### src/rtl/instr_encoder_pkg.sv
// instr_encoder_pkg: shared op-class constants, FSM encoding and field bundle for the instruction encoder.
package instr_encoder_pkg;
    localparam logic [1:0] OP_DP  = 2'b00;
    localparam logic [1:0] OP_MEM = 2'b01;
    localparam logic [1:0] OP_BR  = 2'b10;
    localparam logic [1:0] OP_ILL = 2'b11;
    localparam logic [1:0] S_IDLE   = 2'b00;
    localparam logic [1:0] S_ENCODE = 2'b01;
    localparam logic [1:0] S_WRITE  = 2'b10;
    localparam logic [1:0] S_DONE   = 2'b11;
    localparam int MAX_WORDS = 64;
    typedef struct packed {
        logic [3:0]  cond;
        logic [1:0]  op;
        logic [5:0]  funct;
        logic [3:0]  rn;
        logic [3:0]  rd;
        logic [11:0] src2;
        logic [23:0] imm24;
    } fields_t;
endpackage

### src/rtl/instr_encoder_if.sv
// instr_encoder_if: field-transfer handshake between an instruction source and the encoder.
interface instr_encoder_if;
    logic        in_valid;
    logic        in_ready;
    logic        finish;
    logic [3:0]  Cond;
    logic [1:0]  Op;
    logic [5:0]  Funct;
    logic [3:0]  Rn;
    logic [3:0]  Rd;
    logic [11:0] Src2;
    logic [23:0] Imm24;
    modport master(output in_valid, finish, Cond, Op, Funct, Rn, Rd, Src2, Imm24, input in_ready);
    modport slave(input in_valid, finish, Cond, Op, Funct, Rn, Rd, Src2, Imm24, output in_ready);
endinterface

### src/rtl/instr_encoder_pack.sv
// instr_pack: combinational formation of the 32-bit machine word from fields, flagging the illegal op class.
module instr_pack
    import instr_encoder_pkg::*;
(
    input  fields_t     f,
    output logic [31:0] word,
    output logic        illegal
);
    assign word = f.op == OP_BR ? {f.cond, OP_BR, f.funct[5:4], f.imm24}
                                : {f.cond, f.op, f.funct, f.rn, f.rd, f.src2};
    assign illegal = f.op == OP_ILL;
endmodule

### src/rtl/instr_encoder.sv
// instr_encoder: accepts instruction fields, encodes them and writes one word per slot into instruction memory,
// holding the CPU in reset until the program is closed.
module instr_encoder
    import instr_encoder_pkg::*;
(
    input  logic            clk,
    input  logic            reset,
    instr_encoder_if.slave  bus,
    output logic            MemW,
    output logic [31:0]     Adr,
    output logic [31:0]     WriteData,
    output logic [6:0]      count,
    output logic            full,
    output logic            err,
    output logic            done,
    output logic            cpu_hold
);
    logic [1:0]  state;
    fields_t     f;
    logic [31:0] packed_word;
    logic [31:0] word;
    logic        illegal;
    logic        xfer;

    instr_pack u_pack (.f(f), .word(packed_word), .illegal(illegal));

    assign full         = count == 7'(MAX_WORDS);
    assign bus.in_ready = state == S_IDLE && !full;
    assign xfer         = bus.in_valid && bus.in_ready;
    assign MemW         = state == S_WRITE;
    assign done         = state == S_DONE;
    assign cpu_hold     = !done;
    assign Adr          = {23'b0, count, 2'b00};
    assign WriteData    = word;

    always_ff @(posedge clk or negedge reset) begin
        if (!reset) begin
            state <= S_IDLE;
            f     <= '0;
            word  <= '0;
            count <= '0;
            err   <= 1'b0;
        end else begin
            case (state)
                S_IDLE: begin
                    // a transfer takes priority over a coincident finish
                    if (xfer) begin
                        f     <= {bus.Cond, bus.Op, bus.Funct, bus.Rn, bus.Rd, bus.Src2, bus.Imm24};
                        state <= S_ENCODE;
                    end else if (bus.finish && count != 7'd0) begin
                        state <= S_DONE;
                    end
                end
                S_ENCODE: begin
                    word  <= packed_word;
                    err   <= err | illegal;
                    state <= illegal ? S_IDLE : S_WRITE;
                end
                S_WRITE: begin
                    if (!full) count <= count + 7'd1;
                    state <= S_IDLE;
                end
                default: state <= S_DONE;
            endcase
        end
    end
endmodule

### src/flat_wrapper.sv
// flat-port wrapper written by rule: the top's interface ports become plain ports
module instr_encoder_flat import instr_encoder_pkg::*;
  (clk, reset, MemW, Adr, WriteData, count, full, err, done, cpu_hold, bus_in_valid, bus_finish, bus_Cond, bus_Op, bus_Funct, bus_Rn, bus_Rd, bus_Src2, bus_Imm24, bus_in_ready);
  instr_encoder_if bus_i ();
  input  logic clk;
  input  logic reset;
  output logic MemW;
  output logic [31:0] Adr;
  output logic [31:0] WriteData;
  output logic [6:0] count;
  output logic full;
  output logic err;
  output logic done;
  output logic cpu_hold;
  input wire logic [$bits(bus_i.in_valid)-1:0] bus_in_valid;
  input wire logic [$bits(bus_i.finish)-1:0] bus_finish;
  input wire logic [$bits(bus_i.Cond)-1:0] bus_Cond;
  input wire logic [$bits(bus_i.Op)-1:0] bus_Op;
  input wire logic [$bits(bus_i.Funct)-1:0] bus_Funct;
  input wire logic [$bits(bus_i.Rn)-1:0] bus_Rn;
  input wire logic [$bits(bus_i.Rd)-1:0] bus_Rd;
  input wire logic [$bits(bus_i.Src2)-1:0] bus_Src2;
  input wire logic [$bits(bus_i.Imm24)-1:0] bus_Imm24;
  output wire logic [$bits(bus_i.in_ready)-1:0] bus_in_ready;
  assign bus_i.in_valid = bus_in_valid;
  assign bus_i.finish = bus_finish;
  assign bus_i.Cond = bus_Cond;
  assign bus_i.Op = bus_Op;
  assign bus_i.Funct = bus_Funct;
  assign bus_i.Rn = bus_Rn;
  assign bus_i.Rd = bus_Rd;
  assign bus_i.Src2 = bus_Src2;
  assign bus_i.Imm24 = bus_Imm24;
  assign bus_in_ready = bus_i.in_ready;
  instr_encoder u_core (.clk(clk), .reset(reset), .bus(bus_i), .MemW(MemW), .Adr(Adr), .WriteData(WriteData), .count(count), .full(full), .err(err), .done(done), .cpu_hold(cpu_hold));
endmodule
### config.mk
export PLATFORM = asap7
export DESIGN_NAME = instr_encoder_flat
export DESIGN_NICKNAME = d
export VERILOG_FILES = /design/src/rtl/instr_encoder_pkg.sv /design/src/rtl/instr_encoder_if.sv /design/src/rtl/instr_encoder_pack.sv /design/src/rtl/instr_encoder.sv /design/src/flat_wrapper.sv
export SDC_FILE = /design/constraint.sdc
export NUM_CORES = 1
export LEC_CHECK = 0
export ABC_AREA = 1
export BUFFER_PORTS_ARGS = -buffer_cell BUFx2_ASAP7_75t_R
export CAP_MARGIN = 20
export CORE_UTILIZATION = 35
export CORNER = BC
export CTS_BUF_LIST = BUFx4_ASAP7_75t_R
export DETAILED_ROUTE_END_ITERATION = 8
export GPL_ROUTABILITY_DRIVEN = 0
export GPL_TIMING_DRIVEN = 1
export PLACE_DENSITY = 0.64
export SLEW_MARGIN = 0
export SYNTH_ARGS = -nofsm -noshare
export SYNTH_HDL_FRONTEND = slang
export SYNTH_SLANG_ARGS = --single-unit
### constraint.sdc
# times in ps, capacitances in fF
create_clock -name clk -period 190 [get_ports clk]
set_input_delay 38 -clock clk [delete_from_list [all_inputs] [get_ports clk]]
set_output_delay 38 -clock clk [all_outputs]
set_load 0.5 [all_outputs]
==> results of run 1 <==
layout make-up:
type,instances,share of cell area [%]
tap,104,3.10
tie,123,5.51
clock inverter,3,0.224
clock buffer,12,1.25
multi-input combinational,240,29.3
inverter,51,2.31
timing repair buffer,221,20.2
sequential,98,38.0
worst max-delay path, cell delays in order, from the launching register on:
cell and delay [ps]:
DFFASRHQNx1 51, NAND2x2 17, NOR2x2 11, NAND2x2 14
NAND2x2 8, INVx2 6, BUFx3 11
state kept, by name, indices dropped and copies added (netlist names):
register and count:
u_core.f 56, u_core.state 2, u_core.count 7, u_core.WriteData 32
u_core.err 1
power groups by stage:
stage / Sequential (mW) / Clock, mW / Combinational, mW
after floorplan: 1.61 / 0 / 1.49
after global placement: 1.64 / 0 / 1.86
after detailed placement: 1.65 / 0 / 1.88
after CTS: 1.61 / 0.417 / 2.03
after global routing: 1.63 / 0.436 / 2.29
final: 1.61 / 0.406 / 2.19
cells by family (layout without fill, tap and decap cells):
| kind of cell | Yosys count | in the layout | share of synthesized area [%] |
|---|---|---|---|
| XOR/XNOR | 4 | 4 | 0.896 |
| flip-flops | 98 | 98 | 51.9 |
| buffers and inverters | 108 | 287 | 10.5 |
| AO/OA/AOI/OAI | 146 | 146 | 22.9 |
| other | 2 | 123 | 0.122 |
| AND/OR/NAND/NOR | 90 | 90 | 13.7 |
layer usage:
| layer | share of wire, % | track usage (%) |
|---|---|---|
| M2 | 35 | 15.0 |
| M3 | 50 | 14.4 |
| M4 | 11 | 2.59 |
| M5 | 4.5 | 2.57 |
| M6 | 0 | 0 |
| M7 | 0 | 0 |
stage by stage:
step,instance area [um2],power [mW]
after floorplan,76.9,3.10
after global placement,86.1,3.50
after detailed placement,86.1,3.52
after CTS,92.7,4.06
after global routing,97.7,4.36
final,97.7,4.21
how the worst max path moves through the flow:
stage | start | to | slack [ps] | depth (start not counted)
final | u_core.count[4] | bus_in_ready | -16 | 6
after global routing | u_core.count[4] | bus_in_ready | -24 | 6
after CTS | u_core.count[5] | bus_in_ready | -17 | 6
after detailed placement | u_core.count[4] | u_core.f[39] | 3 | 9
after global placement | u_core.count[4] | u_core.f[35] | 5 | 9
after floorplan | u_core.count[4] | u_core.f[0] | 5 | 9
cells in the final DEF (no fill, tap or decap), drive strengths merged:
master,count
NAND2,64
OAI21,56
OAI22,24
TIELO,25
OA21,26
INV,54
TIEHI,98
AO21,34
BUF,233
AOI22,1
NAND3,2
NOR2,19
XOR2,4
AND2,5
DFFASRHQN,98
AOI21,5
timing repair:
item                       CTS  global route
cloned                       3             5
setup buffers               11             5
hold buffers                39            17
setup endpoints to repair   13            73
hold endpoints to repair    39            17
resized for setup           26            52
pin swaps                   18            40
==> results.yml, run 1 <==
run_status:
  run_status: "finished with violations"
  violations: "setup timing"
synthesis:
  synth.distinct_cells: 22
  yosysMostFrequentCell: "DFFASRHQNx1"
  synth_top_area_share_pct: 51.9
  avgSynthCellArea_um2: 0.160
  synthTopCellsByArea: "DFFASRHQNx1 52%, OAI21x1 9.1%, NAND2x2 5.5%, OAI22x1 4.9%, BUFx2 4.6%"
  ys_ff_latch: 98
  async_flop_share_pct: 100
  yosys_warnings: 1
  ys_top_cells_by_count: "98 x DFFASRHQNx1, 56 x OAI21x1, 51 x INVx1"
  yosys.area.top_type: "DFFASRHQNx1"
  syn_area_um2: 71.6
  synthCells: 448
  dominantRegCellSynth: "DFFASRHQNx1"
  ys_seq_area_share_pct: 51.9
power_and_ir_drop:
  seqPwrFrac_pct: 38.4
  p_int_mw: 2.58
  power_switching_mw: 1.63
  pwr_density_cell_nw_per_um2: 43100
  p_leak_nw: 47.3
  power_switching_share_pct: 38.7
  clock_power_share_pct: 9.6
  comb_power_share_pct: 52.0
  irDropWorstVdd_mv: 9.71
worst_setup_path:
  rrSetupSlack_ps: -13
  r2r-end: "u_core.f[49]"
  end_kind: "primary output"
  required_ps: 152
  crit_fanout: 3
  path_class: "reg -> out"
  crit-reg2reg-launch: "u_core.count[4]"
  crit_arrival_ps: 168
  crit_path_start_kind: "register"
  reg2regPathDepth: 10
timing:
  maxSlewHeadroom_pct: 65.9
  finClkSkew_ps: 3.75
  finalWorstSetupSlack_ps: -15.9
  min_period_over_period_pct: 108
  tightestPinTransition_ps: 109
  rsz0062_at_grt: "yes"
  max_freq_mhz: 4860
  drv_slew: 0
  finalSetupViolCount: 57
  fin_hold_ws_ps: 3.78
  fin_setup_tns_ps: -474
  min_period_ps: 206
  hold_violations: 0
place:
  dp_cells: 759
  dp_slack_ps: 2.89
  port_buffers: 111
  dp_hpwl_mm: 1.12
grt:
  grt_usage_pct: 7.05
  grt_pass1_wl_mm: 2.39
  grt_pass1_vias: 4899
  grt_max_degree: 28
  grt-ovfl-total: 0
clock_tree:
  cts-buffers-inserted: 9
  cts.path.max_buffers: 2
  clk_pin_slew_ps: 20
  clk_latency_ps: 49
  h-tree-depth: 3
  cts_tree: "built"
  clkSinkCount: 98
  cts_root_buf: "BUFx4"
route:
  wl_m2_um: 535
  wl_mm: 1.55
  vias: 5014
  wl_m4_um: 165
  viasPerCell: 5.88
  firstDrtPassIters: 3
  drc: 0
  drt-wirelength-per-cell_um: 1.82
  route.m3.wl_um: 776
  final_antenna_net_count: 0
  dr.first_iter.drc_count: 116
cells_and_area:
  n_antenna_cell: 0
  utilization_pct: 48.8
  area_growth_pct: 36.5
  multi_input_area_um2: 28.7
  fin_nets: 804
  regArea_um2: 37.1
  drive_above_1_share_pct: 44.8
  final_cell_count_no_fill: 852
  nFillCells: 1036
floorplan:
  dieArea_um2: 266
  die_w_um: 16.3
  start_util_pct: 35.8
  die_height_um: 16.3
  num_io_pins: 137
  core_area_um2: 200
  num_rows: 52
hold_path:
  hold_path_class: "in -> async"
run:
  cap_violations: 0
Note: power is estimated with default switching activity, not from simulation.
==> inputs of run 2 (changes only) <==
Settings changed: ABC_AREA 1 to default, CELL_PAD_IN_SITES_DETAIL_PLACEMENT from default to 0, CELL_PAD_IN_SITES_GLOBAL_PLACEMENT from default to 1, PLACE_DENSITY 0.64 to 0.75.
==> results.yml, run 2 <==
run_status:
  run_status: "finished with violations"
  violations: "setup timing"
synthesis:
  yosys.area.top_type: "DFFASRHQNx1"
  synthTopCellsByArea: "DFFASRHQNx1 54%, OA21x2 9.4%, NAND2x1 8.3%, AOI211x1 6.1%, BUFx2 5.1%"
  yosysMostFrequentCell: "DFFASRHQNx1"
  syn_area_um2: 68.8
  avgSynthCellArea_um2: 0.158
  ys_seq_area_share_pct: 54.0
  synthCells: 436
  yosys_warnings: 1
  synth.distinct_cells: 28
  synth_top_area_share_pct: 54.0
  ys_top_cells_by_count: "98 x DFFASRHQNx1, 65 x NAND2x1, 63 x OA21x2"
  ys_ff_latch: 98
  async_flop_share_pct: 100
  dominantRegCellSynth: "DFFASRHQNx1"
place:
  port_buffers: 111
  dp_hpwl_mm: 1.07
  dp_cells: 735
  dp_slack_ps: 13.9
floorplan:
  dieArea_um2: 257
  die_w_um: 16.0
  die_height_um: 16.0
  start_util_pct: 35.7
  core_area_um2: 193
  num_rows: 51
  num_io_pins: 137
grt:
  grt_max_degree: 28
  grt_pass1_vias: 4657
  grt-ovfl-total: 0
  grt_usage_pct: 6.95
  grt_pass1_wl_mm: 2.29
timing:
  rsz0062_at_grt: "yes"
  finalWorstSetupSlack_ps: -18.6
  drv_slew: 0
  max_freq_mhz: 4790
  fin_hold_ws_ps: 3.47
  tightestPinTransition_ps: 57.3
  finalSetupViolCount: 45
  min_period_ps: 209
  hold_violations: 0
  finClkSkew_ps: 3.97
  maxSlewHeadroom_pct: 82.1
  min_period_over_period_pct: 110
route:
  firstDrtPassIters: 3
  viasPerCell: 5.89
  drc: 0
  dr.first_iter.drc_count: 121
  drt-wirelength-per-cell_um: 1.76
  final_antenna_net_count: 0
  vias: 4785
  wl_mm: 1.43
cells_and_area:
  nFillCells: 1008
  final_cell_mix: "165 x BUFx2, 98 x DFFASRHQNx1, 98 x TIEHIx1"
  drive_above_1_share_pct: 41.6
  area_growth_pct: 29.1
  multi_input_area_um2: 24.4
  utilization_pct: 46.1
  n_antenna_cell: 0
  top_register: "u_core.f"
  final_common_cell: "BUFx2"
  fin_nets: 766
  regArea_um2: 37.1
  final_cell_count_no_fill: 813
  largest_reg_flops: 56
worst_setup_path:
  critPathTopFamily: "simple AND/OR/NAND/NOR gates"
  crit_fanout: 3
  critPathSlowestCell: "DFFASRHQNx1"
  worstPathCellList: "AND4x2 > AND3x4 > NOR3x1 > BUFx3"
  r2r-end: "u_core.f[39]"
  crit_arrival_ps: 171
  crit_path_start_kind: "register"
  path_class: "reg -> out"
  crit-reg2reg-launch: "u_core.state[1]"
  rrSetupSlack_ps: -13
  cp_num_buf_inv: 1
  slowest_delay_ps: 45
  required_ps: 152
  end_kind: "primary output"
  reg2regPathDepth: 6
power_and_ir_drop:
  irDropWorstVdd_mv: 8.42
  p_leak_nw: 40.1
  pwr_density_cell_nw_per_um2: 43200
hold_path:
  hold_depth: 2
  hold_path_class: "in -> reg"
  hold_path_end: "u_core.f[50]"
  worstHoldStart: "bus_Op[0]"
clock_tree:
  cts-buffers-inserted: 9
  clk_latency_ps: 49
  cts_root_buf: "BUFx4"
  clkSinkCount: 98
  h-tree-depth: 3
  cts.path.max_buffers: 2
  cts_tree: "built"
  clk_pin_slew_ps: 21
run:
  cap_violations: 0
-- run 2: changes by cell type after synthesis, sizes merged, moves of 18 or more --
cell	delta
NOR2	-18
AOI211	+24
AND3	+26
OAI22	-24
OAI21	-55
OA21	+37
-- run 2: cell families (layout without fill, tap and decap cells) --
group	after synthesis	count (layout)	synth area share [%]
compound gates	115	115	19.3
other cells	2	123	0.127
simple gates	110	110	14.4
flops	98	98	54.0
xor+xnor	6	6	1.42
buf+inv	105	259	10.7
-- run 2: through the flow --
step	power (mW)	setup TNS (ps)	area, um2
floorplan	3.04	0	74.1
global placement	3.38	0	82.3
CTS	3.84	-31.3	87.7
finish	3.83	-391	88.7
global route	3.98	-484	88.7
detailed placement	3.40	0	82.3
-- run 2: cell type report --
| cell class | instances | share of cell area, % |
|---|---|---|
| timing repair buffer | 198 | 17.4 |
| tie | 123 | 6.06 |
| multi-input combinational | 231 | 27.5 |
| inverter | 45 | 2.32 |
| clock buffer | 9 | 1.04 |
| clock inverter | 7 | 0.493 |
| sequential | 98 | 41.9 |
| tap | 102 | 3.35 |
-- run 2: routing by layer --
| metal | GRT usage [%] | up-vias | routed length (um) |
|---|---|---|---|
| M6 | 0 | 0 | 0 |
| M7 | 0 | - | 0 |
| M4 | 2.57 | 95 | 132 |
| M1 | - | 1805 | - |
| M3 | 13.5 | 286 | 697 |
| M2 | 14.8 | 2599 | 512 |
| M5 | 3.31 | 0 | 87 |
-- run 2: power by group --
part / internal, mW / total, mW / switching (mW)
logic: 0.989 / 1.85 / 0.856
registers: 1.37 / 1.60 / 0.234
clock network: 0.127 / 0.384 / 0.257
-- run 2: worst max path at each step --
stage / from / endpoint / slack (ps) / cells after the start
finish: u_core.count[0] / bus_in_ready / -19 / 4
global route: u_core.count[2] / bus_in_ready / -26 / 4
CTS: u_core.count[1] / bus_in_ready / -21 / 4
detailed placement: u_core.state[1] / u_core.f[52] / 14 / 4
global placement: u_core.count[0] / u_core.f[54] / 16 / 4
floorplan: u_core.count[3] / u_core.f[48] / 19 / 5
-- run 2: repair_timing --
| item | 4_1_cts | 5_1_grt |
|---|---|---|
| pin swaps | 2 | 2 |
| endpoints found under the setup margin | 5 | 56 |
| setup buffers | 6 | 0 |
| cloned | 0 | 0 |
| gates resized for setup | 5 | 7 |
| hold endpoints to repair | 54 | 11 |
| hold buffers | 45 | 11 |
==> inputs of run 3 (changes only) <==
Settings changed: PLACE_DENSITY 0.75 to 0.76, SYNTH_HIERARCHICAL from default to 1, SYNTH_MINIMUM_KEEP_SIZE from default to 0.
==> results.yml, run 3 <==
run_status:
  run_status: "finished with violations"
  violations: "setup timing"
synthesis:
  synth_comb_area_leader: "simple AND/OR/NAND/NOR gates"
  ys_seq_area_share_pct: 51.4
  synth_fa_ha_area_share_pct: 0
  ys_ff_latch: 98
  synth_top_area_share_pct: 51.4
  yosys.area_share.xor_xnor_pct: 1.33
  synthCells: 526
  yosys.area.top_type: "DFFASRHQNx1"
  synth_compound_area_share_pct: 15.5
  synthSimpleGateAreaFrac_pct: 16.7
  yosys_warnings: 34
  syn_area_um2: 72.3
  ys_top_cells_by_count: "100 x INVx1, 98 x DFFASRHQNx1, 63 x AO21x1"
  synthTopCellsByArea: "DFFASRHQNx1 51%, AO21x1 7.6%, AND2x2 7.5%, AO21x2 7.1%, INVx1 6.1%"
  avgSynthCellArea_um2: 0.137
  async_flop_share_pct: 100
  synth.distinct_cells: 31
  dominantRegCellSynth: "DFFASRHQNx1"
  yosysMostFrequentCell: "INVx1"
timing:
  hold_violations: 0
  max_freq_mhz: 4710
  fin_hold_ws_ps: 3.30
  tightestPinTransition_ps: 76.4
  drv_slew: 0
  finalSetupViolCount: 42
  finClkSkew_ps: 3.42
  min_period_ps: 212
  rsz0062_at_grt: "yes"
  min_period_over_period_pct: 112
  maxSlewHeadroom_pct: 76.1
  finalWorstSetupSlack_ps: -22.4
clock_tree:
  cts.path.max_buffers: 2
  cts-buffers-inserted: 9
  h-tree-depth: 3
  clk_latency_ps: 49
  clk_pin_slew_ps: 20
  cts_root_buf: "BUFx4"
  clkSinkCount: 98
  cts_tree: "built"
worst_setup_path:
  crit_fanout: 2
  critPathSlowestCell: "DFFASRHQNx1"
  cp.depth: 5
  cp_num_buf_inv: 2
  critPathTopFamily: "simple AND/OR/NAND/NOR gates"
  crit_path_start_kind: "register"
  slowest_delay_ps: 46
  path_class: "reg -> out"
  reg2regPathDepth: 8
  end_kind: "primary output"
  required_ps: 152
  worstPathCellList: "AND4x2 > AND3x4 > INVx2 > AND3x1 > BUFx3"
  crit_arrival_ps: 174
floorplan:
  start_util_pct: 36.0
  die_w_um: 16.4
  core_area_um2: 201
  num_rows: 52
  die_height_um: 16.4
  num_io_pins: 137
  dieArea_um2: 268
route:
  firstDrtPassIters: 2
  viasPerCell: 5.65
  drc: 0
  vias: 5071
  final_antenna_net_count: 0
  wl_mm: 1.57
  drt-wirelength-per-cell_um: 1.75
  dr.first_iter.drc_count: 76
cells_and_area:
  fin_nets: 848
  final_cell_mix: "157 x BUFx2, 98 x DFFASRHQNx1, 98 x TIEHIx1"
  n_antenna_cell: 0
  final_common_cell: "BUFx2"
  area_growth_pct: 28.0
  top_register: "u_core/f"
  fin_area_um2: 92.5
  drive_above_1_share_pct: 43.4
  nFillCells: 1073
  largest_reg_flops: 56
  utilization_pct: 46.0
grt:
  grt-ovfl-total: 0
  use_m3_pct: 13.8
  grtUsagem4_pct: 2.60
  grt_usage_pct: 7.17
  grt_use_m2_pct: 15.9
  grt_max_degree: 32
  grt_pass1_vias: 4899
  grt_pass1_wl_mm: 2.43
  grt-busiest-layer: "M2"
power_and_ir_drop:
  power_mw: 4.02
  pwr_density_cell_nw_per_um2: 43500
  p_leak_nw: 44.7
  irDropWorstVdd_mv: 9.35
place:
  dp_slack_ps: 8.86
  dp_hpwl_mm: 1.11
  port_buffers: 111
  placed_area_um2: 84.8
hold_path:
  hold_depth: 2
  hold_path_class: "in -> reg"
run:
  cap_violations: 0
## run 3: changes by cell type in the layout (fill, tap and decap cells not counted), sizes merged
cell    before  now
OA21        63    1
AO21        25  113
NAND2       65    2
NOR3         1    0
OR2          0    1
INV         52  104
AOI211      24    0
OR3          5    2
NOR2         1   33
AND2         6   62
BUF        207  211
AO221        0    1
AO22         1    0
AND3        26   28
## run 3: path summary, 6_finish.rpt
| check | endpoint | start | slack [ps] |
|---|---|---|---|
| setup / recovery | bus_in_ready | u_core/count[2] | -22 |
| hold / removal | u_core/f[40] | bus_Rn[0] | 3 |
| setup reg to reg | u_core/state[0] | u_core/count[3] | -8 |
| hold reg to reg | u_core/WriteData[31] | u_core/f[55] | 45 |
| max in group asynchronous | u_core/f[0] | reset | 134 |
| min in group asynchronous | u_core/f[8] | reset | 3 |
## run 3: kinds of logic after synthesis
group | count (synthesis)
other | 2
xor gates and xnor gates | 6
DFF | 98
buffers and inverters | 169
AOI/OAI and AO/OA | 117
and+or+nand+nor | 134
## run 3: layout make-up
cell class	count	area (um2)	area share, %
sequential	98	37.1	40.2
multi-input combinational	257	24.4	26.4
timing repair buffer	198	16.4	17.8
tie	123	5.38	5.82
inverter	101	4.53	4.90
tap	104	3.03	3.28
clock buffer	13	1.33	1.43
clock inverter	3	0.204	0.221
## run 3: routing by layer
metal	wire, um	share of wire [%]	up-vias
M1	-	-	1972
M2	606	39	2740
M3	737	47	275
M4	134	8.6	84
M5	88	5.6	0
M6	0	0	0
M7	0	0	-
## run 3: power by group
part	total (mW)	internal, mW	switching, mW
Clock	0.421	0.170	0.251
Combinational	2.19	1.24	0.945
Sequential	1.42	1.26	0.162
## run 3: through the flow
| stage | setup TNS, ps | instances |
|---|---|---|
| floorplan | -36.9 | 647 |
| global placement | 0 | 816 |
| detailed placement | 0 | 816 |
| CTS | -54.5 | 874 |
| global route | -468 | 897 |
| finish | -170 | 897 |
## run 3: timing repair
item	in CTS	in global routing
endpoints found under the setup margin	5	47
hold buffers	34	15
pin swaps	3	8
setup buffers	8	5
resized for setup	8	19
gates cloned	0	4
hold endpoints to repair	42	15
